### src/rtl/crc_serial_engine.sv
// crc_serial_engine: parametrised serial CRC generator/checker with run-time frame length
module crc_serial_engine #(
  parameter int CRC_W = 15,
  parameter logic [CRC_W-1:0] POLY = 15'h4599,
  parameter logic [CRC_W-1:0] INIT = '0,
  parameter int LEN_W = 16
) (
  input  logic             clk,
  input  logic             rst,
  input  logic             start,
  input  logic             mode,
  input  logic [LEN_W-1:0] len,
  input  logic             din,
  input  logic             din_valid,
  output logic             busy,
  output logic             tx_bit,
  output logic             tx_valid,
  output logic [CRC_W-1:0] crc_out,
  output logic             done,
  output logic             crc_ok,
  output logic             crc_err
);
  localparam int CW = $clog2(CRC_W + 1);
  typedef enum logic [1:0] {IDLE, DATA, CRCP, DONE} state_t;
  state_t state, nxt;
  logic mode_r;
  logic [LEN_W-1:0] len_r, bit_cnt;
  logic [CW-1:0] crc_cnt;
  logic [CRC_W-1:0] lfsr, step, shl;
  logic last_d, last_c;
  always_comb begin
    shl = {lfsr[CRC_W-2:0], 1'b0};
    step = shl ^ ((din ^ lfsr[CRC_W-1]) ? POLY : '0);
    last_d = din_valid && bit_cnt == len_r - LEN_W'(1);
    last_c = din_valid && crc_cnt == CW'(CRC_W - 1);
    busy = state != IDLE;
    done = state == DONE;
    tx_valid = state == CRCP && !mode_r;
    tx_bit = tx_valid && lfsr[CRC_W-1];
    nxt = state;
    case (state)
      IDLE: nxt = start ? (len == '0 ? CRCP : DATA) : IDLE;
      DATA: nxt = last_d ? CRCP : DATA;
      CRCP: nxt = last_c ? DONE : CRCP;
      DONE: nxt = IDLE;
      default: nxt = IDLE;
    endcase
  end
  always_ff @(posedge clk) begin
    if (rst) begin
      state <= IDLE;
      mode_r <= 1'b0;
      len_r <= '0;
      lfsr <= INIT;
      bit_cnt <= '0;
      crc_cnt <= '0;
      crc_out <= '0;
      crc_ok <= 1'b0;
      crc_err <= 1'b0;
    end else begin
      state <= nxt;
      case (state)
        IDLE: if (start) begin
          mode_r <= mode;
          len_r <= len;
          lfsr <= INIT;
          bit_cnt <= '0;
          crc_cnt <= '0;
          crc_out <= len == '0 ? INIT : '0;
          crc_ok <= 1'b0;
          crc_err <= 1'b0;
        end
        DATA: if (din_valid) begin
          lfsr <= step;
          bit_cnt <= bit_cnt + LEN_W'(1);
          crc_cnt <= '0;
          if (last_d) crc_out <= step;
        end
        CRCP: if (din_valid) begin
          lfsr <= mode_r ? step : shl;
          crc_cnt <= crc_cnt + CW'(1);
          if (last_c) begin
            crc_ok <= mode_r && step == '0;
            crc_err <= mode_r && step != '0;
          end
        end
        default: ;
      endcase
    end
  end
endmodule

### config.mk
export PLATFORM = ihp-sg13g2
export DESIGN_NAME = crc_serial_engine
export DESIGN_NICKNAME = d
export VERILOG_FILES = /design/src/rtl/crc_serial_engine.sv
export SDC_FILE = /design/constraint.sdc
export NUM_CORES = 1
export LEC_CHECK = 0
export BUFFER_PORTS_ARGS = -buffer_cell sg13g2_buf_2
export CORE_ASPECT_RATIO = 0.7
export CORE_UTILIZATION = 40
export CTS_BUF_LIST = sg13g2_buf_8 sg13g2_buf_16
export DETAILED_ROUTE_END_ITERATION = 6
export PLACE_DENSITY = 0.63
export SLEW_MARGIN = 20
export SYNTH_ARGS = -nofsm -noshare
export SYNTH_HDL_FRONTEND = slang
export SYNTH_SLANG_ARGS = --single-unit
### constraint.sdc
create_clock -name clk -period 3.7 [get_ports clk]
set_input_delay 0.74 -clock clk [delete_from_list [all_inputs] [get_ports clk]]
set_output_delay 0.74 -clock clk [all_outputs]
set_load 0.01 [all_outputs]
==> results of run 1 <==
[power by group]
group | total [µW] | switching [µW] | internal, µW
logic | 139 | 83.5 | 55.1
clock network | 920 | 266 | 653
registers | 1080 | 18.3 | 1060
[per-layer routing]
metal | wire (µm) | track usage | vias up
Metal1 | - | - | 1817
Metal2 | 6650 | 0.147 | 1500
Metal3 | 6850 | 0.120 | 35
Metal4 | 122 | 0 | 0
Metal5 | 0 | 0 | -
[critical path: stages, from the launching register on]
cell and delay, ps:
sg13g2_dfrbpq_1 220, sg13g2_nor3_2 150, sg13g2_buf_1 160, sg13g2_nand4_1 230, sg13g2_mux2_1 190, sg13g2_a221oi_1 210
sg13g2_and4_2 250, sg13g2_nand3_1 250, sg13g2_buf_1 210, sg13g2_o21ai_1 120
[final timing paths]
| check | startpoint | to | slack (ps) | cells past startpoint |
|---|---|---|---|---|
| max | len_r[0] | crc_out[4] | 1570 | 9 |
| max reg2reg | len_r[0] | crc_out[4] | 1570 | 9 |
| min reg2reg | crc_out[6] | crc_out[6] | 290 | 2 |
| min | crc_out[6] | crc_out[6] | 290 | 2 |
[kinds of logic (layout without fill, tap and decap cells)]
logic type,Yosys count,after routing
buf+inv,53,104
compound gates,74,74
flops,71,71
mux,8,8
xor+xnor,33,33
simple gates,226,226
other cells,1,71
[cell usage in the layout (no fill, tap or decap), types with 3 or more instances in the layout]
| cell type | count |
|---|---|
| sg13g2_nor2b_1 | 10 |
| sg13g2_buf_2 | 42 |
| sg13g2_or3_1 | 3 |
| sg13g2_nand4_1 | 11 |
| sg13g2_nor4_1 | 12 |
| sg13g2_or2_1 | 3 |
| sg13g2_tiehi | 71 |
| sg13g2_buf_16 | 16 |
| sg13g2_mux2_1 | 8 |
| sg13g2_nor2_1 | 45 |
| sg13g2_xnor2_1 | 10 |
| sg13g2_nand3b_1 | 4 |
| sg13g2_or4_1 | 3 |
| sg13g2_nand3_1 | 35 |
| sg13g2_nor3_1 | 18 |
| sg13g2_nand2b_1 | 7 |
| sg13g2_o21ai_1 | 22 |
| sg13g2_a22oi_1 | 6 |
| sg13g2_a21oi_1 | 37 |
| sg13g2_buf_1 | 21 |
| sg13g2_a221oi_1 | 8 |
| sg13g2_inv_1 | 23 |
| sg13g2_dfrbpq_1 | 71 |
| sg13g2_xor2_1 | 23 |
| sg13g2_and2_1 | 11 |
| sg13g2_nand2_1 | 59 |
[cell type report]
type,count,area share
clock inverter,9,0.00560
timing repair buffer,63,0.0610
clock buffer,17,0.0857
inverter,15,0.00955
multi-input combinational,341,0.381
tie,71,0.0589
sequential,71,0.398
[metrics by stage]
step | instance area [µm²] | setup WS (ps) | utilization
6_report | 8740 | 1570 | 0.498
5_1_grt | 8740 | 1360 | 0.498
4_1_cts | 8740 | 1550 | 0.498
3_5_place_dp | 7950 | 1560 | 0.452
3_3_place_gp | 7950 | 1560 | 0.452
2_1_floorplan | 7770 | 1980 | -
[state kept, by name, summed over array words and instances (netlist names)]
signal   flops
bit_cnt     16
len_r       16
crc_out     15
lfsr        15
crc_cnt      4
state        2
crc_err      1
crc_ok       1
mode_r       1
==> results.md, run 1 <==
| Parameter | Reported |
| --- | --- |
| Post-synthesis share of cell area spent on and, or, nand and nor gates | 0.273 |
| Area share of the largest cell type after synthesis | 0.479 |
| Via count | 3352 |
| Startpoint Class | flip-flop |
| Most frequently used cell type in the post-synthesis netlist | sg13g2_dfrbpq_1 |
| Share of layout cells above drive strength 1 | 0.109 |
| Number of diodes added for antenna fixing | 0 |
| Core Region | 0.0176 mm² |
| Gpl congestion | 0.491 |
| Post-synthesis mux area share | 0.0200 |
| Flip-flop and latch count after synthesis | 71 |
| Portion of the clock cycle consumed by the worst path in the final layout | 0.576 |
| 1st-pass router iterations | 4 |
| Xor/xnor cell area share of the yosys netlist | 0.0660 |
| TritonCTS Sinks | 71 |
| Vertical extent of the die | 148 µm |
| Wirelength, routed | 13600 µm |
| Antenna violations before repair | 0 |
| Post-synthesis sequential area ratio | 0.479 |
| Buffers on Ports | 42 |
| Slew margin rel. | 0.852 |
| Die footprint | 0.0290 mm² |
| Power per cell area | 245 mW/mm² |
| Placed insts | 561 |
| Layout Cells excl Fill | 587 |
| Post-Synthesis Mean Instance Area | 15.6 µm² |
| Avg Vias per Cell | 5.71 |
| Clock slew seen by the registers of the worst setup and hold paths | 30 ps |
| Number of global-route vias before repair | 3461 |
| Final Hold Violating Endpoints | 0 |
| Top post-synthesis cells by area | sg13g2_dfrbpq_1 (48%), sg13g2_nand2_1 (5.9%), sg13g2_a21oi_1 (4.6%) |
| Area delta synth->final | 20.4% |
| Main synth FF type | sg13g2_dfrbpq_1 |
| Unrepaired setup endpoints after global routing | false |
| Accumulated negative setup slack | 0 ps |
| Pins Over Slew Limit | 0 |
| Most area-hungry cell type in the Yosys netlist | sg13g2_dfrbpq_1 |
| Detail Placement HPWL | 10800 µm |
| Number of design-rule violations left by the first detailed-router iteration | 118 |
| Number of max-fanout violations in the final report | 1 |
| Die width | 196 µm |
| FF+latch area | 0.00348 mm² |
| Effective utilization at floorplan | 0.413 |
| Cell area after technology mapping | 0.00726 mm² |
| Start-to-end type of the worst setup path | reg2reg |
| WP data arrival | 2300 ps |
| Failing checks | max-fanout violations |
| Largest family of logic cells by synthesized area | simple AND/OR/NAND/NOR gates |
| Synth unique cells | 35 |
| Hold WS | 291 ps |
| Number of nets with antenna violations after detailed routing | 0 |
| Min Clock Period, post-route | 2130 ps |
| Average wire per standard cell | 23.2 µm |
| GRT overflow | 0 |
| Cell at the root of the clock tree | sg13g2_buf_8 |
| Required time at the endpoint of the critical path | 3870 ps |
| Maximum number of pins on one net before global-route repair | 17 |
| Number of rows created at floorplan | 29 |
| Compound-cell area share of the yosys netlist | 0.100 |
| NumNets Final | 602 |
| Fmax achieved | 469 MHz |
| Wire length of the first global-routing pass | 21800 µm |
| Result of the run | finished with violations |
| Tightest Hold Check Type | reg2reg |
| Largest fanout of any net on the critical path | 8 |
| Ports placed on the boundary | 43 |
| Drt drc | 0 |
| Clock network latency to the later pin of the worst-skew pair | 300 ps |
| Number of cells produced by synthesis | 466 |
| CTS tree | built |
| Worst slew pin tran | 372 ps |
| Fin Clk Skew | 14.4 ps |
| Overall power of the completed layout | 2140 µW |
| Combined area of the multi-input logic cells | 0.00333 mm² |
| Maximum resistive drop on vdd | 3.05 mV |
| Post_cts resized | 0 |
| Post-CTS Repair Setup Buffers | 0 |
| Maximum count of clock buffers along a single path | 2 |
| Total global routing track utilization | 0.0663 |
| Final setup fails | 0 |
| Number of hold buffers added after cts | 0 |
| Tap cell count | 0 |
| Leak Pwr | 0.596 µW |
| Yosys warning count | 1 |
| Crit end category | flip-flop |
| CTS buffer count | 17 |
| Filler Cell Count | 1035 |
| CTS HTree Levels | 4 |
| Most frequent cells after synthesis | sg13g2_dfrbpq_1 (71), sg13g2_nand2_1 (59), sg13g2_nor2_1 (45), sg13g2_a21oi_1 (37), sg13g2_nand3_1 (35) |
| Maximum Capacitance Violations | 0 |
(Power assumes the default switching activity.)
==> run 2, diff against run 1 <==
- ABC_AREA: not set -> 1
- clock period: 3.7 -> 2 ns (I/O delays scaled with it)
==> results.md, run 2 <==
| Parameter | Reported | Delta |
| --- | --- | --- |
| Result of the run | finished with violations |  |
| Failing checks | max-fanout violations |  |
| Final Hold Violating Endpoints | 0 | unchanged |
| Cells traversed along the worst timing path | inv_1 -> nand4_1 -> nor3_2 -> nand4_1 -> buf_1 -> nor3_2 -> nand2_1 -> nand2_1 -> xnor2_1 -> nor2b_1 -> nand3_1 -> buf_4 -> nor2_2 -> buf_8 -> nand2_1 -> a21oi_1 |  |
| Required time at the endpoint of the critical path | 2170 ps | -1700 ps |
| Registers with the most flip-flops | bit_cnt x16, len_r x16 |  |
| Number of rows created at floorplan | 28 | -3.4% |
| Number of buffer and inverter instances along the worst setup path | 4 | +2 |
| Detail Placement HPWL | 10100 µm | -6.3% |
| Wirelength, routed | 13000 µm | -4.8% |
| Hold WS | 288 ps | -3.78 ps |
| Maximum number of pins on one net before global-route repair | 17 | unchanged |
| Vertical extent of the die | 145 µm | -1.7% |
| Most frequent cells after synthesis | sg13g2_nand2_1 (87), sg13g2_dfrbpq_1 (71), sg13g2_a21oi_1 (55), sg13g2_nor2_1 (51), sg13g2_inv_1 (49) |  |
| GRT overflow | 0 | unchanged |
| Area share of the largest cell type after synthesis | 0.501 | +0.0216 |
| Fin Clk Skew | 5.24 ps | -9.12 ps |
| Most area-hungry cell type in the Yosys netlist | sg13g2_dfrbpq_1 |  |
| Post-synthesis share of cell area spent on and, or, nand and nor gates | 0.265 | -0.00753 |
| Yosys warning count | 1 | unchanged |
| Antenna violations before repair | 0 | unchanged |
| Post-synthesis sequential area ratio | 0.501 | +0.0216 |
| Clock network latency to the later pin of the worst-skew pair | 300 ps | about the same |
| Number of diodes added for antenna fixing | 0 | unchanged |
| Average wire per standard cell | 20.5 µm | -12% |
| Layout Cell Area excl Fill | 0.00887 mm² | +1.4% |
| Pins Over Slew Limit | 0 | unchanged |
| Cell at the root of the clock tree | sg13g2_buf_8 |  |
| Compound-cell area share of the yosys netlist | 0.137 | +0.0362 |
| Die width | 193 µm | -1.8% |
| Largest fanout of any net on the critical path | 7 | -1 |
| Maximum Capacitance Violations | 0 | unchanged |
| Tightest Hold Check Type | in2reg |  |
| Xor/xnor cell area share of the yosys netlist | 0.0376 | -0.0284 |
| Post-synthesis mux area share | 0 | -0.0200 |
| Most common cell after layout, fill and taps aside | sg13g2_nand2_1 |  |
| Clock slew seen by the registers of the worst setup and hold paths | 30 ps | about the same |
| Total global routing track utilization | 0.0647 | -0.00160 |
| Crit end category | flip-flop |  |
| Start-to-end type of the worst setup path | reg2reg |  |
| NumNets Final | 647 | +7.5% |
| CTS HTree Levels | 4 | unchanged |
| Fraction of the core area covered by cells at the end of the flow | 0.534 | +0.0363 |
| Maximum resistive drop on vdd | 7.67 mV | +150% |
| Worst slew pin tran | 352 ps | -20.0 ps |
| Leak Pwr | 0.529 µW | -11% |
| CTS buffer count | 17 | unchanged |
| Area post-placement | 0.00796 mm² | +0.21% |
| Number of nets with antenna violations after detailed routing | 0 | unchanged |
| Number of design-rule violations left by the first detailed-router iteration | 181 | +53% |
| Cell type group with the largest total delay on the critical path | simple AND/OR/NAND/NOR gates |  |
| Gpl congestion | 0.437 | -11% |
| Main synth FF type | sg13g2_dfrbpq_1 |  |
| Number of cells produced by synthesis | 473 | +1.5% |
| Post-Synthesis Mean Instance Area | 14.7 µm² | -5.7% |
| Number of max-fanout violations in the final report | 1 | unchanged |
| TritonCTS Sinks | 71 | unchanged |
| Die footprint | 0.0280 mm² | -3.4% |
| Drt drc | 0 | unchanged |
| Ports placed on the boundary | 43 | unchanged |
| Share of layout cells above drive strength 1 | 0.166 | +0.0571 |
| Metal4 wire length | 126 µm | +3.3% |
| Synth unique cells | 28 | -20% |
| Buffers on Ports | 42 | unchanged |
| Portion of the clock cycle consumed by the worst path in the final layout | 0.967 | +0.392 |
| Min Clock Period, post-route | 1930 ps | -196 ps |
| Maximum count of clock buffers along a single path | 2 | unchanged |
| Largest family of logic cells by synthesized area | simple AND/OR/NAND/NOR gates |  |
| Core Region | 0.0166 mm² | -5.5% |
| Routed length on Metal3 | 6280 µm | -8.4% |
| Slowest cell delay on critical path | 180 ps | -70 ps |
| Avg Vias per Cell | 5.30 | -7.2% |
| 1st-pass router iterations | 4 | unchanged |
| Startpoint Class | flip-flop |  |
| Cell occurring most often along the worst timing path | sg13g2_nand2_1 |  |
| Cell area after technology mapping | 0.00695 mm² | -4.3% |
| Final setup fails | 0 | unchanged |
| Unrepaired setup endpoints after global routing | true |  |
| Most frequently used cell type in the post-synthesis netlist | sg13g2_nand2_1 |  |
| Fmax achieved | 517 MHz | +10% |
| Area delta synth->final | 27.7% |  |
| Power per cell area | 457 mW/mm² | +87% |
| Slew margin rel. | 0.860 | +0.00796 |
| Tap cell count | 0 | unchanged |
| Commonest cells after routing, fill and taps aside | sg13g2_nand2_1 (81), sg13g2_tiehi (71), sg13g2_dfrbpq_1 (70) |  |
| Wire length of the first global-routing pass | 20500 µm | -5.9% |
| Number of global-route vias before repair | 3459 | -0.058% |
| Flip-flop and latch count after synthesis | 71 | unchanged |
| CTS tree | built |  |
| WP data arrival | 2100 ps | -200 ps |
| Via count | 3349 | -0.089% |
| Routed length on Metal2 | 6560 µm | -1.3% |
| Highest routed layer | Metal4 |  |
| Effective utilization at floorplan | 0.418 | +0.00502 |
| Worst-path cell with the longest stage delay | sg13g2_dfrbpq_1 |  |
| Top post-synthesis cells by area | sg13g2_dfrbpq_1 (50%), sg13g2_nand2_1 (9.1%), sg13g2_a21oi_1 (7.2%) |  |
run 2: changes by cell type in the layout (fill, tap and decap cells not counted), moves of 7 or more:
cell	before	now
sg13g2_a21oi_1	37	52
sg13g2_xor2_1	23	0
sg13g2_inv_1	23	58
sg13g2_mux2_1	8	0
sg13g2_buf_1	21	28
sg13g2_nand3_1	35	14
sg13g2_nand2_2	0	16
sg13g2_a21oi_2	0	12
sg13g2_xnor2_1	10	18
sg13g2_nand2_1	59	81
sg13g2_and2_1	11	0
run 2: repair_timing:
action / in CTS / in global routing
cloned: 0 / 0
setup endpoints to repair: 1 / 18
hold buffers: 0 / 0
setup buffers: 1 / 3
resized for setup: 0 / 18
pin swaps: 0 / 23
run 2: worst paths after layout:
path,from,endpoint,slack [ps],depth (start not counted)
setup reg to reg,len_r[2],crc_out[3],70,16
hold reg to reg,len_r[4],len_r[4],300,2
hold / removal,rst,crc_out[0],290,2
setup / recovery,len_r[2],crc_out[3],70,16
run 2: cells by family (layout without fill, tap and decap cells):
logic type / Yosys count / in the layout
buf+inv: 65 / 154
other cells: 1 / 71
simple gates: 222 / 222
compound gates: 96 / 96
flops: 71 / 71
xor+xnor: 18 / 18
run 2: power breakdown:
part / switching [µW] / internal (µW)
clock network: 506 / 1210
logic: 195 / 115
registers: 33.6 / 1990
total: 735 / 3320
run 2: routing by layer:
layer   up-vias  global-route usage
Metal5        -                   0
Metal4        0             0.00110
Metal3       36               0.118
Metal2     1458               0.141
Metal1     1855                   -
run 2: area by class of cell:
type | instances | area (µm²)
fillers | 959 | 7740
flip-flops and latches | 71 | 3480
multi-input cells | 336 | 3100
clock buffers | 17 | 749
repair buffers | 78 | 702
tie cells | 71 | 515
inverters | 50 | 274
clock inverters | 9 | 49.0
run 2: worst reg2reg max path: stages (launching register included):
cell and delay [ps]:
sg13g2_dfrbpq_1 180, sg13g2_inv_1 70, sg13g2_nand4_1 180, sg13g2_nor3_2 130, sg13g2_nand4_1 160, sg13g2_buf_1 110
sg13g2_nor3_2 100, sg13g2_nand2_1 80, sg13g2_nand2_1 60, sg13g2_xnor2_1 90, sg13g2_nor2b_1 110, sg13g2_nand3_1 80
sg13g2_buf_4 100, sg13g2_nor2_2 100, sg13g2_buf_8 110, sg13g2_nand2_1 60, sg13g2_a21oi_1 80
run 2: per-stage QoR:
stage,TNS [ps],setup WS [ps],std cells,power (µW)
5_1_grt,-2320,-160,632,4190
6_report,0,65.2,632,4050
4_1_cts,0,64.3,629,4070
3_5_place_dp,0,25.8,602,2340
3_3_place_gp,0,85.9,602,2330
2_1_floorplan,0,276,543,2240
==> run 3, diff against run 2 <==
- ABC_AREA: 1 -> not set
==> results.md, run 3 (synthesized netlist as in run 1, its figures left out) <==
| Parameter | Reported | Delta |
| --- | --- | --- |
| Beginning of the worst register-to-register path | len_r[5] |  |
| Logic gate share of total power | 0.067 | -0.009 |
| Average wire per standard cell | 23.8 µm | +16% |
| Area delta synth->final | 21.5% |  |
| Min Clock Period, post-route | 1870 ps | -66.8 ps |
| Slowest cell delay on critical path | 260 ps | +80 ps |
| Number of diodes added for antenna fixing | 0 | unchanged |
| Detail Placement HPWL | 11300 µm | +11% |
| Number of nets with antenna violations after detailed routing | 0 | unchanged |
| Number of global-route vias before repair | 3585 | +3.6% |
| Wire length of the first global-routing pass | 22700 µm | +11% |
| Startpoint of the lowest-slack hold path | len[9] |  |
| Maximum resistive drop on vdd | 10.4 mV | +35% |
| Clock network latency to the later pin of the worst-skew pair | 290 ps | about the same |
| Die width | 196 µm | +1.8% |
| Antenna violations before repair | 0 | unchanged |
| Power per cell area | 451 mW/mm² | -1.3% |
| CTS tree | built |  |
| Overall power of the completed layout | 3980 µW | -1.8% |
| Worst reg2reg path depth | 9 | -7 |
| Ports placed on the boundary | 43 | unchanged |
| WP data arrival | 2030 ps | -70 ps |
| Worst reg2reg setup slack | 130 ps | +70 ps |
| NumNets Final | 612 | -5.4% |
| Area post-placement | 0.00799 mm² | +0.30% |
| Maximum number of pins on one net before global-route repair | 17 | unchanged |
| Die footprint | 0.0290 mm² | +3.6% |
| Endpoint with the worst hold slack | len_r[9] |  |
| Wirelength, routed | 14200 µm | +9.8% |
| Worst r2r dst | crc_out[10] |  |
| Tightest Hold Check Type | in2reg |  |
| Total global routing track utilization | 0.0688 | +0.00411 |
| Layout Cells excl Fill | 597 | -5.5% |
| Via count | 3418 | +2.1% |
| Buffers on Ports | 42 | unchanged |
| Placed insts | 566 | -6.0% |
| Switch Pwr | 696 µW | -5.3% |
| Pins Over Slew Limit | 0 | unchanged |
| Maximum count of clock buffers along a single path | 2 | unchanged |
| Final setup fails | 0 | unchanged |
| Tap cell count | 0 | unchanged |
| Worst slew pin tran | 342 ps | -9.20 ps |
| Maximum Capacitance Violations | 0 | unchanged |
| Effective utilization at floorplan | 0.413 | -0.00502 |
| Switching share of power | 0.175 | -0.00644 |
| Number of hold buffers added after cts | 0 | unchanged |
| Fraction of the core area covered by cells at the end of the flow | 0.502 | -0.0318 |
| Fin Clk Skew | 4.49 ps | -0.752 ps |
| Start-to-end type of the worst setup path | reg2reg |  |
| Vertical extent of the die | 148 µm | +1.7% |
| Clock slew seen by the registers of the worst setup and hold paths | 30 ps | about the same |
| Routed length on Metal3 | 7380 µm | +18% |
| Fraction of power consumed by sequential logic | 0.502 | +0.002 |
| Metal4 wire length | 375 µm | +200% |
| Portion of the clock cycle consumed by the worst path in the final layout | 0.934 | -0.0334 |
| Layout Cell Area excl Fill | 0.00882 mm² | -0.51% |
| Cell type group with the largest total delay on the critical path | simple AND/OR/NAND/NOR gates |  |
| Portion of total power attributed to the clock network | 0.431 | +0.008 |
| Result of the run | finished with violations |  |
| Avg Vias per Cell | 5.73 | +8.0% |
| Required time at the endpoint of the critical path | 2160 ps | about the same |
| Core Region | 0.0176 mm² | +5.8% |
| Commonest cells after routing, fill and taps aside | sg13g2_dfrbpq_1 (71), sg13g2_tiehi (71), sg13g2_nand2_1 (59) |  |
| Worst Hold Path Cells | 3 | +1 |
| Unrepaired setup endpoints after global routing | false |  |
| Startpoint Class | flip-flop |  |
| Cells traversed along the worst timing path | nor4_2 -> nand4_1 -> mux2_1 -> a221oi_1 -> and4_2 -> nand3_1 -> buf_2 -> buf_1 -> o21ai_1 |  |
| Slew margin rel. | 0.863 | +0.00367 |
| Routed length on Metal2 | 6470 µm | -1.3% |
| Failing checks | max-fanout violations |  |
| GRT overflow | 0 | unchanged |
| Cell at the root of the clock tree | sg13g2_buf_8 |  |
| Fmax achieved | 535 MHz | +3.6% |
| Share of layout cells above drive strength 1 | 0.114 | -0.0522 |
| CTS buffer count | 17 | unchanged |
| CTS HTree Levels | 4 | unchanged |
| Crit end category | flip-flop |  |
| Gpl congestion | 0.517 | +18% |
| Number of buffer and inverter instances along the worst setup path | 2 | -2 |
| TritonCTS Sinks | 71 | unchanged |
| Number of design-rule violations left by the first detailed-router iteration | 179 | -1.1% |
| Internal Pwr Total | 3280 µW | -1.0% |
| Final Hold Violating Endpoints | 0 | unchanged |
| Largest fanout of any net on the critical path | 6 | -1 |
| Leak Pwr | 0.587 µW | +11% |
| Registers with the most flip-flops | bit_cnt x16, len_r x16 |  |
| Number of max-fanout violations in the final report | 1 | unchanged |
| Drt drc | 0 | unchanged |
| Number of rows created at floorplan | 29 | +3.6% |
| 1st-pass router iterations | 4 | unchanged |
| Worst-path cell with the longest stage delay | sg13g2_and4_2 |  |
| Accumulated negative setup slack | 0 ps | unchanged |
-- run 3: power groups by stage --
| stage | Clock, µW | Combinational (µW) | Sequential [µW] |
|---|---|---|---|
| 3_5_place_dp | 0 | 260 | 2010 |
| 5_1_grt | 1810 | 299 | 2000 |
| 6_report | 1720 | 266 | 2000 |
| 3_3_place_gp | 0 | 257 | 2010 |
| 4_1_cts | 1740 | 261 | 2000 |
| 2_1_floorplan | 0 | 200 | 2000 |
-- run 3: layer usage --
layer   global-route usage  share of wire
Metal2               0.149           0.45
Metal3               0.127           0.52
Metal4            0.000628          0.026
Metal5                   0              0
-- run 3: area by class of cell --
cell class,instances,area [µm²]
Clock buffer,17,749
Timing Repair Buffer,73,613
Tie cell,71,515
Fill cell,1037,8750
Sequential cell,71,3480
Multi-Input combinational cell,341,3330
Clock inverter,9,49.0
Inverter,15,83.5
-- run 3: worst max path at each step --
stage | start | end | cells past startpoint
final | len_r[5] | crc_out[10] | 9
after global routing | len_r[5] | crc_out[10] | 9
after CTS | len_r[5] | crc_out[3] | 8
after detailed placement | len_r[5] | crc_out[3] | 8
after global placement | len_r[5] | crc_out[7] | 8
after floorplan | len_r[5] | crc_out[10] | 10
-- run 3: tightest hold or removal path: cells and delay by family --
family,cells,cell delay [ps]
simple gates,1,30
buf+inv,1,60
compound gates,1,50
-- run 3: per-stage QoR --
step | setup WS [ps] | hold slack (ps)
2_1_floorplan | 361 | 286
3_3_place_gp | 177 | 277
3_5_place_dp | 63.5 | 282
4_1_cts | 53.8 | 275
5_1_grt | 41.3 | 273
6_report | 132 | 286
-- run 3: timing repair --
action,4_1_cts,5_1_grt
setup buffers,0,5
resized for setup,0,0
endpoints found under the setup margin,0,11
